## config.mk

```make
export PLATFORM = asap7
export DESIGN_NAME = mainfsm
export DESIGN_NICKNAME = d
export VERILOG_FILES = /design/src/rtl/mainfsm_pkg.sv /design/src/rtl/mainfsm_outdec.sv /design/src/rtl/mainfsm.sv
export SDC_FILE = /design/constraint.sdc
export NUM_CORES = 1
export LEC_CHECK = 0
export ABC_CLOCK_PERIOD_IN_PS = 310
export BUFFER_PORTS_ARGS = -buffer_cell BUFx4_ASAP7_75t_R
export CELL_PAD_IN_SITES_DETAIL_PLACEMENT = 1
export CELL_PAD_IN_SITES_GLOBAL_PLACEMENT = 2
export CORE_MARGIN = 1
export CORE_UTILIZATION = 25
export CORNER = TC
export DETAILED_ROUTE_END_ITERATION = 6
export MAX_ROUTING_LAYER = M5
export PLACE_DENSITY_LB_ADDON = 0.1
export SYNTH_ARGS = -nofsm -noshare
export SYNTH_HDL_FRONTEND = slang
export SYNTH_SLANG_ARGS = --single-unit
```

## constraint.sdc

```tcl
# times in ps, capacitances in fF
create_clock -name clk -period 310 [get_ports clk]
set_input_delay 62 -clock clk [delete_from_list [all_inputs] [get_ports clk]]
set_output_delay 62 -clock clk [all_outputs]
set_load 1 [all_outputs]
```

## src/rtl/mainfsm_pkg.sv

```systemverilog
// Shared control definitions for the multicycle controller: the state encoding, the
// datapath mux select codes and the opcode field values.
package mainfsm_pkg;

    typedef enum logic [3:0] {
        FETCH    = 4'd0,
        DECODE   = 4'd1,
        MEMADR   = 4'd2,
        MEMREAD  = 4'd3,
        MEMWB    = 4'd4,
        MEMWRITE = 4'd5,
        EXECUTER = 4'd6,
        EXECUTEI = 4'd7,
        ALUWB    = 4'd8,
        ALUWB2   = 4'd9,
        BRANCH   = 4'd10,
        UNKNOWN  = 4'd11
    } statetype;

    // ALU operand A select
    localparam logic [1:0] SRCA_REG = 2'b00;
    localparam logic [1:0] SRCA_PC  = 2'b01;
    localparam logic [1:0] SRCA_PC8 = 2'b10;

    // ALU operand B select
    localparam logic [1:0] SRCB_REG = 2'b00;
    localparam logic [1:0] SRCB_IMM = 2'b01;
    localparam logic [1:0] SRCB_4   = 2'b10;

    // Register-file / PC result select
    localparam logic [1:0] RES_ALUOUT = 2'b00;
    localparam logic [1:0] RES_DATA   = 2'b01;
    localparam logic [1:0] RES_ALU    = 2'b10;

    // Op field values
    localparam logic [1:0] OP_DP  = 2'b00;
    localparam logic [1:0] OP_MEM = 2'b01;
    localparam logic [1:0] OP_BR  = 2'b10;

    // Funct bit positions
    localparam int FUNCT_I = 5;
    localparam int FUNCT_L = 0;

    // Dispatch target out of DECODE for a given opcode class.
    function automatic statetype decode_target(input logic [1:0] op, input logic imm);
        statetype target;
        case (op)
            OP_MEM:  target = MEMADR;
            OP_DP:   target = imm ? EXECUTEI : EXECUTER;
            OP_BR:   target = BRANCH;
            default: target = UNKNOWN;
        endcase
        return target;
    endfunction

endpackage

```

## src/rtl/mainfsm_outdec.sv

```systemverilog
// State-to-control decode for mainfsm. Purely combinational; unused encodings decode
// to all-zero so no strobe can fire from an illegal state.
module mainfsm_outdec
    import mainfsm_pkg::*;
(
    input  logic [3:0] state,
    output logic       IRWrite,
    output logic       AdrSrc,
    output logic       NextPC,
    output logic       RegW,
    output logic       MemW,
    output logic       Branch,
    output logic       ALUOp,
    output logic       RegSrc64b,
    output logic [1:0] ALUSrcA,
    output logic [1:0] ALUSrcB,
    output logic [1:0] ResultSrc
);

    statetype st;
    assign st = statetype'(state);

    always_comb begin
        IRWrite   = 1'b0;
        AdrSrc    = 1'b0;
        NextPC    = 1'b0;
        RegW      = 1'b0;
        MemW      = 1'b0;
        Branch    = 1'b0;
        ALUOp     = 1'b0;
        RegSrc64b = 1'b0;
        ALUSrcA   = SRCA_REG;
        ALUSrcB   = SRCB_REG;
        ResultSrc = RES_ALUOUT;
        case (st)
            FETCH: begin
                IRWrite   = 1'b1;
                NextPC    = 1'b1;
                ALUSrcA   = SRCA_PC;
                ALUSrcB   = SRCB_4;
                ResultSrc = RES_ALU;
            end
            DECODE: begin
                ALUSrcA   = SRCA_PC;
                ALUSrcB   = SRCB_4;
                ResultSrc = RES_ALU;
            end
            MEMADR: begin
                ALUSrcA = SRCA_REG;
                ALUSrcB = SRCB_IMM;
            end
            MEMREAD: begin
                AdrSrc    = 1'b1;
                ResultSrc = RES_ALUOUT;
            end
            MEMWB: begin
                RegW      = 1'b1;
                ResultSrc = RES_DATA;
            end
            MEMWRITE: begin
                AdrSrc    = 1'b1;
                MemW      = 1'b1;
                ResultSrc = RES_ALUOUT;
            end
            EXECUTER: begin
                ALUOp   = 1'b1;
                ALUSrcA = SRCA_REG;
                ALUSrcB = SRCB_REG;
            end
            EXECUTEI: begin
                ALUOp   = 1'b1;
                ALUSrcA = SRCA_REG;
                ALUSrcB = SRCB_IMM;
            end
            ALUWB: begin
                RegW      = 1'b1;
                ResultSrc = RES_ALUOUT;
            end
            ALUWB2: begin
                RegW      = 1'b1;
                RegSrc64b = 1'b1;
                ResultSrc = RES_ALUOUT;
            end
            BRANCH: begin
                Branch    = 1'b1;
                ALUSrcA   = SRCA_PC8;
                ALUSrcB   = SRCB_IMM;
                ResultSrc = RES_ALU;
            end
            default: ;
        endcase
    end

endmodule

```

## src/rtl/mainfsm.sv

```systemverilog
// Multicycle main controller: Moore FSM stepping each instruction through its
// fetch/decode/execute/writeback states. Outputs depend only on the state register.
module mainfsm
    import mainfsm_pkg::*;
(
    input  logic       clk,
    input  logic       reset,
    input  logic [1:0] Op,
    input  logic [5:0] Funct,
    input  logic       Mul64,
    output logic       IRWrite,
    output logic       AdrSrc,
    output logic       NextPC,
    output logic       RegW,
    output logic       MemW,
    output logic       Branch,
    output logic       ALUOp,
    output logic       RegSrc64b,
    output logic [1:0] ALUSrcA,
    output logic [1:0] ALUSrcB,
    output logic [1:0] ResultSrc
);

    statetype state_reg;
    statetype state_next;

    // Only the immediate and load bits of Funct steer sequencing.
    logic unused_funct;
    assign unused_funct = ^Funct[4:1];

    always_ff @(posedge clk or posedge reset) begin
        if (reset) begin
            state_reg <= FETCH;
        end else begin
            state_reg <= state_next;
        end
    end

    always_comb begin
        state_next = FETCH;
        case (state_reg)
            FETCH:    state_next = DECODE;
            DECODE:   state_next = decode_target(Op, Funct[FUNCT_I]);
            MEMADR:   state_next = Funct[FUNCT_L] ? MEMREAD : MEMWRITE;
            MEMREAD:  state_next = MEMWB;
            EXECUTER: state_next = ALUWB;
            EXECUTEI: state_next = ALUWB;
            ALUWB:    state_next = Mul64 ? ALUWB2 : FETCH;
            default:  state_next = FETCH;
        endcase
    end

    mainfsm_outdec u_outdec (
        .state     (state_reg),
        .IRWrite   (IRWrite),
        .AdrSrc    (AdrSrc),
        .NextPC    (NextPC),
        .RegW      (RegW),
        .MemW      (MemW),
        .Branch    (Branch),
        .ALUOp     (ALUOp),
        .RegSrc64b (RegSrc64b),
        .ALUSrcA   (ALUSrcA),
        .ALUSrcB   (ALUSrcB),
        .ResultSrc (ResultSrc)
    );

endmodule

```

# [Word level (Yosys, flattened, before mapping)]
# Cells that the tools add are included.
[op_classes] n_addsub=0 n_mul=0 div=0 n_lt_le_gt_ge=0 n_eq_ne=12 shifts=0 n_mux=15 bitwise_logic=0 n_reduce_logical=8
[op_table] cell="4-bit case mux with 6 select lines" n=1
[op_table] cell="4-bit by 3-bit equality test with 1-bit output, second input constant" n=4
[op_table] cell="4-bit equality test, second input constant" n=3
[op_table] cell="2-bit case mux with 2 select lines" n=3
[op_table] cell="4-bit case mux with 3 select lines" n=1
[op_table] cell="3-bit OR reduction" n=3
[op_table] cell="4-bit by 2-bit equality test with 1-bit output, second input constant" n=2
[op_table] cell="1-bit 2-to-1 mux" n=8
[op_table] cell="2-bit OR reduction" n=3
[op_table] cell="4-bit by 1-bit equality test with 1-bit output, second input constant" n=1
[op_table] cell="4-bit zero test" n=1
[op_table] cell="4-bit 2-to-1 mux" n=1
[op_table] cell="3-bit 2-to-1 mux" n=1
[op_table] cell="2-bit by 1-bit equality test with 1-bit output, second input constant" n=1
[op_table] cell="2-bit equality test, second input constant" n=1
[op_table] cell="2-bit zero test" n=1
[totals] reg_bits=4 latch_bits=0 ram_bits=0 mem_bits_ro=0 input_bits=11 output_inout_bits=14 elab_cells=36 mem_count=0

# [Depth between registers and ports, before layout]
# Gate-level depths: netlist of run 1.
[depth] ltp_word=3 depth_mapped=4 ltp_nobuf=3

# [Hierarchy]
# A second synthesis of run 1 with hierarchy kept.
[unflattened] cells_unflattened=50 hier_area_um2=5.715
[modules_own_cells] mod="mainfsm" n_inst=1 cells_per_inst=26 area_per_inst_um2=3.558 seq_area_each_um2=1.516
[modules_own_cells] mod="mainfsm_outdec" n_inst=1 cells_per_inst=24 area_per_inst_um2=2.158 seq_area_each_um2=0.000

# [Worst setup path before layout of run 1]
# Ideal clock, no wire load.
[synth_path] path_type="reg-to-output" start="register state_reg[2]" end="output port ResultSrc[1]" t_arrival_ps=165.6 required_time_ps=248.0 slack_ps=82.4 stages_incl_launch_ff=4 path_buffers=0 cell_sequence="DFFASRHQNx1 -> AND2x4 -> AND3x4 -> OR2x6"
[synth_via] elab_chain_len=3 word_cells_on_any_way=6 classes_between="3 x eq/ne; 1 x mux; 2 x reduce/logical"
[synth_rtl] element="from (decl)" line="mainfsm.sv:24" text="statetype state_reg;"
[synth_rtl] element="from (signal assigned)" line="mainfsm.sv:35" text="state_reg <= state_next;"
[synth_rtl] element="4-bit by 1-bit equality test with 1-bit output (tied with other cells)" line="mainfsm_outdec.sv:35" text="case (st)"
[synth_rtl] element="3-bit OR reduction (no source line)"
[synth_rtl] element="2-bit case mux with 2 select lines (*)" line="mainfsm_outdec.sv:35"
[synth_rtl] element="to (decl)" line="mainfsm.sv:21" text="output logic [1:0] ResultSrc"
# Mark *: on every way between the ends. The rest lies on a longest branch, timed or not.

# [Worst setup path in the final report of run 1]
# Same ends and word-level chain as after synthesis.

==> flow_metrics.tcl, run 1 <==
set metrics [dict create \
    status "finished, final reports clean" \
    initial_core_util_pct 25.6 \
    required_ps 248 \
    postCtsSetupBuffers 0 \
    setup_violations 0 \
    totalNegativeSetupSlack_ps 0 \
    mappedNetlistArea_um2 6.11 \
    cts_tree "built" \
    die_h_um 6.94 \
    drv_slew 0 \
    core-area_um2 23.9 \
    slew_headroom_pct 77.3 \
    synthToLayoutAreaGrowth_pct 50.8 \
    hold_slack_ps 38.4 \
    worst_pin_slew_ps 72.6 \
    seq_power_share_pct 18.1 \
    final_cell_mix "BUFx4, AND2x2, AND3x1, DFFASRHQNx1, TIEHIx1" \
    path_max_fanout 7 \
    skew_ps 1.52 \
    drtIter0Drc 15 \
    cts_root_buf "BUFx2" \
    crit_chain "AND2x4 -> AND3x4 -> OR2x6 -> BUFx4" \
    instances_no_fill 108 \
    ir_drop_mv 4.28 \
    io_pins 25 \
    grt_max_degree 12 \
    final.min_clock_period_ps 298 \
    finalHoldViolCount 0 \
    max-cap-violations 0 \
    clk_pin_slew_worst_paths_ps 10 \
    cts_resized 0 \
    syn-instance-count 49 \
    p_sw_w 0.0000697 \
    num_vias 508 \
    startpoint_type "flop" \
    p_leak_nw 8.10 \
    critPathMaxStageDelay_ps 85 \
    wl_um 144 \
    cts_buffers 3 \
    die-area_um2 48.2 \
    place.gp.congestion 0.560 \
    vias_per_cell 4.70 \
    wire_per_inst_um 1.33 \
    nets 85 \
    synth_top_area_share_pct 24.8 \
    rsz0062_at_grt "no" \
    drc 0 \
    endpoint_kind "output port" \
    yosys_warnings 1 \
    synthTopCellsByArea "DFFASRHQNx1, AND2x2, AND3x4, AND3x1, BUFx6f" \
    layout_commonest_cell "BUFx4" \
    clockBufferDepth 2 \
    grt.total_usage_pct 5.24 \
    cp_slowest_cell "DFFASRHQNx1" \
    dp_cells 105 \
    cts_sinks 4 \
    sw_frac_of_total_pct 35.9 \
    yosysSeqAreaShare_pct 24.8 \
    grt_first_pass_wirelength_um 244 \
    postCtsHoldBufs 0 \
    htreeDepth 1 \
    clock_latency_ps 35 \
    synth_cell_types 23 \
    path_class "reg2out" \
    die_w_um 6.94 \
    grt_pass1_vias 555 \
    period_share_pct 96.0 \
    largest_register_ffs 4 \
    p_int_w 0.000125 \
    drtPass1Iterations 2 \
    row_count 18 \
    grt_overflow 0 \
    postRouteAntennaNets 0 \
    hp-class "in2async" \
    p_clk_share_pct 8.0 \
    avgSynthCellArea_um2 0.125 \
    utilization_pct 38.6 \
    share_comb_of_total_power_pct 73.9 \
    arrival_ps 236 \
    portBuffers 20 \
    powerDensity_mw_per_mm2 21100 \
    yosysTopAreaCell "DFFASRHQNx1" \
    ys_ff_latch 4 \
    post-dp-hpwl_um 117 \
    max_freq_mhz 3360 \
    drive_gt1_share_pct 63.9 \
    n_antenna_cell 0 \
]
## final timing paths
check	from	to	slack, ps	cells after the start
worst max-delay path	state_reg[2]$_DFF_PP0_	ResultSrc[1]	12	4
worst min-delay path	reset	state_reg[1]$_DFF_PP0_	38	2
worst max register to register	state_reg[2]$_DFF_PP0_	state_reg[3]$_DFF_PP0_	125	3
worst min register to register	state_reg[3]$_DFF_PP0_	state_reg[2]$_DFF_PP0_	82	2
max in group asynchronous	reset	state_reg[0]$_DFF_PP0_	259	2
min in group clk	Funct[0]	state_reg[2]$_DFF_PP0_	69	3
## area by class of cell
type,instances,area (um2)
fillers,167,14.7
multi-input cells,33,3.70
repair buffers,23,2.30
flip-flops and latches,4,1.52
well taps,36,1.05
inverters,5,0.248
clock buffers,3,0.219
tie cells,4,0.175
## layer usage
metal	vias up	track usage, %	wire length, um
M4	11	1.19	7
M6	0	-	0
M7	-	-	0
M5	0	2.09	5
M2	261	8.95	63
M3	32	7.57	67
M1	204	-	-
## cell families (layout without fill, tap and decap cells)
| logic type | after synthesis | count (layout) | synth area share (%) |
|---|---|---|---|
| flops | 4 | 4 | 24.8 |
| buf+inv | 11 | 31 | 13.8 |
| other cells | 1 | 4 | 0.716 |
| compound gates | 10 | 10 | 18.1 |
| simple gates | 22 | 22 | 39.9 |
| xor+xnor | 1 | 1 | 2.63 |
## power groups by stage
stage	Sequential [W]	Combinational, W	Clock [W]
finish	0.0000351	0.000144	0.0000156
global route	0.0000364	0.000151	0.0000166
CTS	0.0000356	0.000146	0.0000155
detailed placement	0.0000358	0.000145	0
global placement	0.0000358	0.000145	0
floorplan	0.0000305	0.000108	0
## synth_stat cells, drive strengths merged
library cell	number
XOR2	1
OA211	1
AND3	9
BUF	6
INV	5
AND2	9
OR2	1
AND4	1
AO22	1
OR3	1
AO32	1
DFFASRHQN	4
TIEHI	1
OA21	2
AOI211	1
NOR2	1
AO21	4
## critical path: cells and delay by family, from the launching register on
family / cells / cell delay [ps]
flops: 1 / 85
buf+inv: 1 / 25
simple gates: 3 / 90
## metrics by stage
stage	total power [W]	cell area, um2	setup slack, ps
finish	0.000194	9.21	12.3
floorplan	0.000138	6.24	82.4
global route	0.000203	9.21	6.73
global placement	0.000181	9.00	49.6
CTS	0.000197	9.21	10.8
detailed placement	0.000181	9.00	48.6
No activity file was read; power rests on OpenSTA's default activity.
==> inputs of run 2 (changes only) <==
==> config.mk (replaced) <==
export PLATFORM = asap7
export DESIGN_NAME = mainfsm
export DESIGN_NICKNAME = d
export VERILOG_FILES = /design/src/rtl/mainfsm_pkg.sv /design/src/rtl/mainfsm_outdec.sv /design/src/rtl/mainfsm.sv
export SDC_FILE = /design/constraint.sdc
export NUM_CORES = 1
export LEC_CHECK = 0
export ABC_CLOCK_PERIOD_IN_PS = 260
export BUFFER_PORTS_ARGS = -buffer_cell BUFx4_ASAP7_75t_R
export CORE_MARGIN = 1
export CORE_UTILIZATION = 25
export CORNER = TC
export DETAILED_ROUTE_END_ITERATION = 6
export MAX_ROUTING_LAYER = M5
export SYNTH_ARGS = -nofsm -noshare
export SYNTH_HDL_FRONTEND = slang
export SYNTH_SLANG_ARGS = --single-unit
==> constraint.sdc (replaced) <==
# times in ps, capacitances in fF
create_clock -name clk -period 260 [get_ports clk]
set_input_delay 52 -clock clk [delete_from_list [all_inputs] [get_ports clk]]
set_output_delay 52 -clock clk [all_outputs]
set_load 1 [all_outputs]
==> run 2 against run 1 <==
Net effect:
- the run now ends with negative setup slack unresolved
- clock-buffer cell count is the same
- design area grew 14%
- hold slack lost 9.2 ps
- largest power group unchanged
- critical path type unchanged
==> flow_metrics.tcl, run 2 (synthesis results as in run 1) <==
set metrics [dict create \
    p_clk_share_pct 6.6 \
    hold_slack_ps 29.2 \
    grt_overflow 0 \
    grt_max_degree 12 \
    die_w_um 6.94 \
    path_class "reg2out" \
    place.gp.congestion 0.492 \
    seq_power_share_pct 13.5 \
    multi_input_area_um2 3.82 \
    drt-m2-wl_um 50 \
    endpoint_kind "output port" \
    p_sw_w 0.0000962 \
    critPathMaxStageDelay_ps 78 \
    drc 0 \
    p_leak_nw 10.4 \
    skew_ps 1.65 \
    largest_register_ffs 4 \
    share_comb_of_total_power_pct 80.0 \
    sw_frac_of_total_pct 33.4 \
    arrival_ps 220 \
    max_freq_mhz 3670 \
    core-area_um2 23.9 \
    critPathTopFamily "flip-flops" \
    highest_layer "M5" \
    drtPass1Iterations 2 \
    nets 95 \
    drive_gt1_share_pct 68.3 \
    vias_per_cell 4.68 \
    drv_slew 0 \
    postRouteAntennaNets 0 \
    status "finished, violations left" \
    slew_headroom_pct 81.7 \
    crit_chain "BUFx3 -> XOR2x2 -> AND3x1 -> BUFx4f" \
    fillCellCount 132 \
    die-area_um2 48.2 \
    max-cap-violations 0 \
    htreeDepth 1 \
    setup_violations 4 \
    cts_tree "built" \
    initial_core_util_pct 25.6 \
    grt_first_pass_wirelength_um 225 \
    synthToLayoutAreaGrowth_pct 72.6 \
    hp-class "in2async" \
    drtIter0Drc 15 \
    path_max_fanout 5 \
    cp_slowest_cell "DFFASRHQNx1" \
    startpoint_type "flop" \
    post-dp-hpwl_um 106 \
    ir_drop_mv 6.75 \
    final_cell_mix "BUFx3, BUFx4, AND2x2, AND3x1, BUFx6f" \
    io_pins 25 \
    routed-wl-m3_um 65 \
    final.min_clock_period_ps 272 \
    grt_pass1_vias 566 \
    clockBufferDepth 2 \
    cts_root_buf "BUFx2" \
    finalHoldViolCount 0 \
    powerDensity_mw_per_mm2 27300 \
    layout_commonest_cell "BUFx3" \
    row_count 18 \
    wire_per_inst_um 1.19 \
    crit_buf_inv 2 \
    portBuffers 20 \
    clock_latency_ps 34 \
    seqCellArea_um2 1.52 \
    cts_sinks 4 \
    required_ps 208 \
    rsz0062_at_grt "yes" \
    worst_pin_slew_ps 58.5 \
    wl_m4_um 8 \
    utilization_pct 44.1 \
    clk_pin_slew_worst_paths_ps 10 \
    period_share_pct 105 \
    p_int_w 0.000192 \
    wl_um 140 \
    setup_ws_ps -12.2 \
    grt.total_usage_pct 4.89 \
    cts_buffers 3 \
    num_vias 552 \
    n_antenna_cell 0 \
    violations "negative setup slack" \
    die_h_um 6.94 \
]
## run 2: cell types whose count changed in the layout (fill, tap and decap cells not counted), sizes merged
cell / before / now
BUF: 26 / 36
## run 2: final timing paths
check	start	to	slack, ps	cells past startpoint
worst max-delay path	state_reg[2]$_DFF_PP0_	AdrSrc	-12	4
worst min-delay path	reset	state_reg[1]$_DFF_PP0_	29	2
worst max register to register	state_reg[1]$_DFF_PP0_	state_reg[3]$_DFF_PP0_	65	5
worst min register to register	state_reg[3]$_DFF_PP0_	state_reg[2]$_DFF_PP0_	79	2
max in group asynchronous	reset	state_reg[3]$_DFF_PP0_	218	2
min in group clk	Funct[0]	state_reg[2]$_DFF_PP0_	60	3
## run 2: stage by stage
step                      worst slack [ps]  cells  power [W]  setup TNS (ps)  area [um2]
final                                -12.2    118   0.000288           -24.4        10.5
after CTS                            -11.3    116   0.000281           -19.5        10.3
after floorplan                       42.4     52   0.000165               0        6.24
after detailed placement              14.0    107   0.000220               0        9.17
after global placement                15.1    107   0.000219               0        9.17
after global routing                 -17.0    118   0.000299           -58.5        10.5
## run 2: power groups by stage
stage	logic, W	registers (W)	clock network [W]
2_1_floorplan	0.000129	0.0000363	0
3_3_place_gp	0.000178	0.0000412	0
3_5_place_dp	0.000178	0.0000412	0
4_1_cts	0.000223	0.0000387	0.0000190
5_1_grt	0.000240	0.0000397	0.0000198
6_report	0.000230	0.0000388	0.0000189
## run 2: area by class of cell
type	count	area share [%]
timing repair buffer	33	33.3
tap	36	9.96
tie	4	1.66
clock buffer	3	2.07
sequential	4	14.4
inverter	5	2.35
multi-input combinational	33	36.2
## run 2: per-layer routing
metal,track usage (%),vias up
M1,-,224
M2,7.17,282
M3,6.73,31
M4,1.62,15
M5,3.22,0
M6,-,0
M7,-,-
## run 2: repair_timing
action,CTS,global route
pin swaps,4,6
resized for setup,12,5
setup buffers,6,2
endpoints found under the setup margin,8,9
hold buffers,0,0
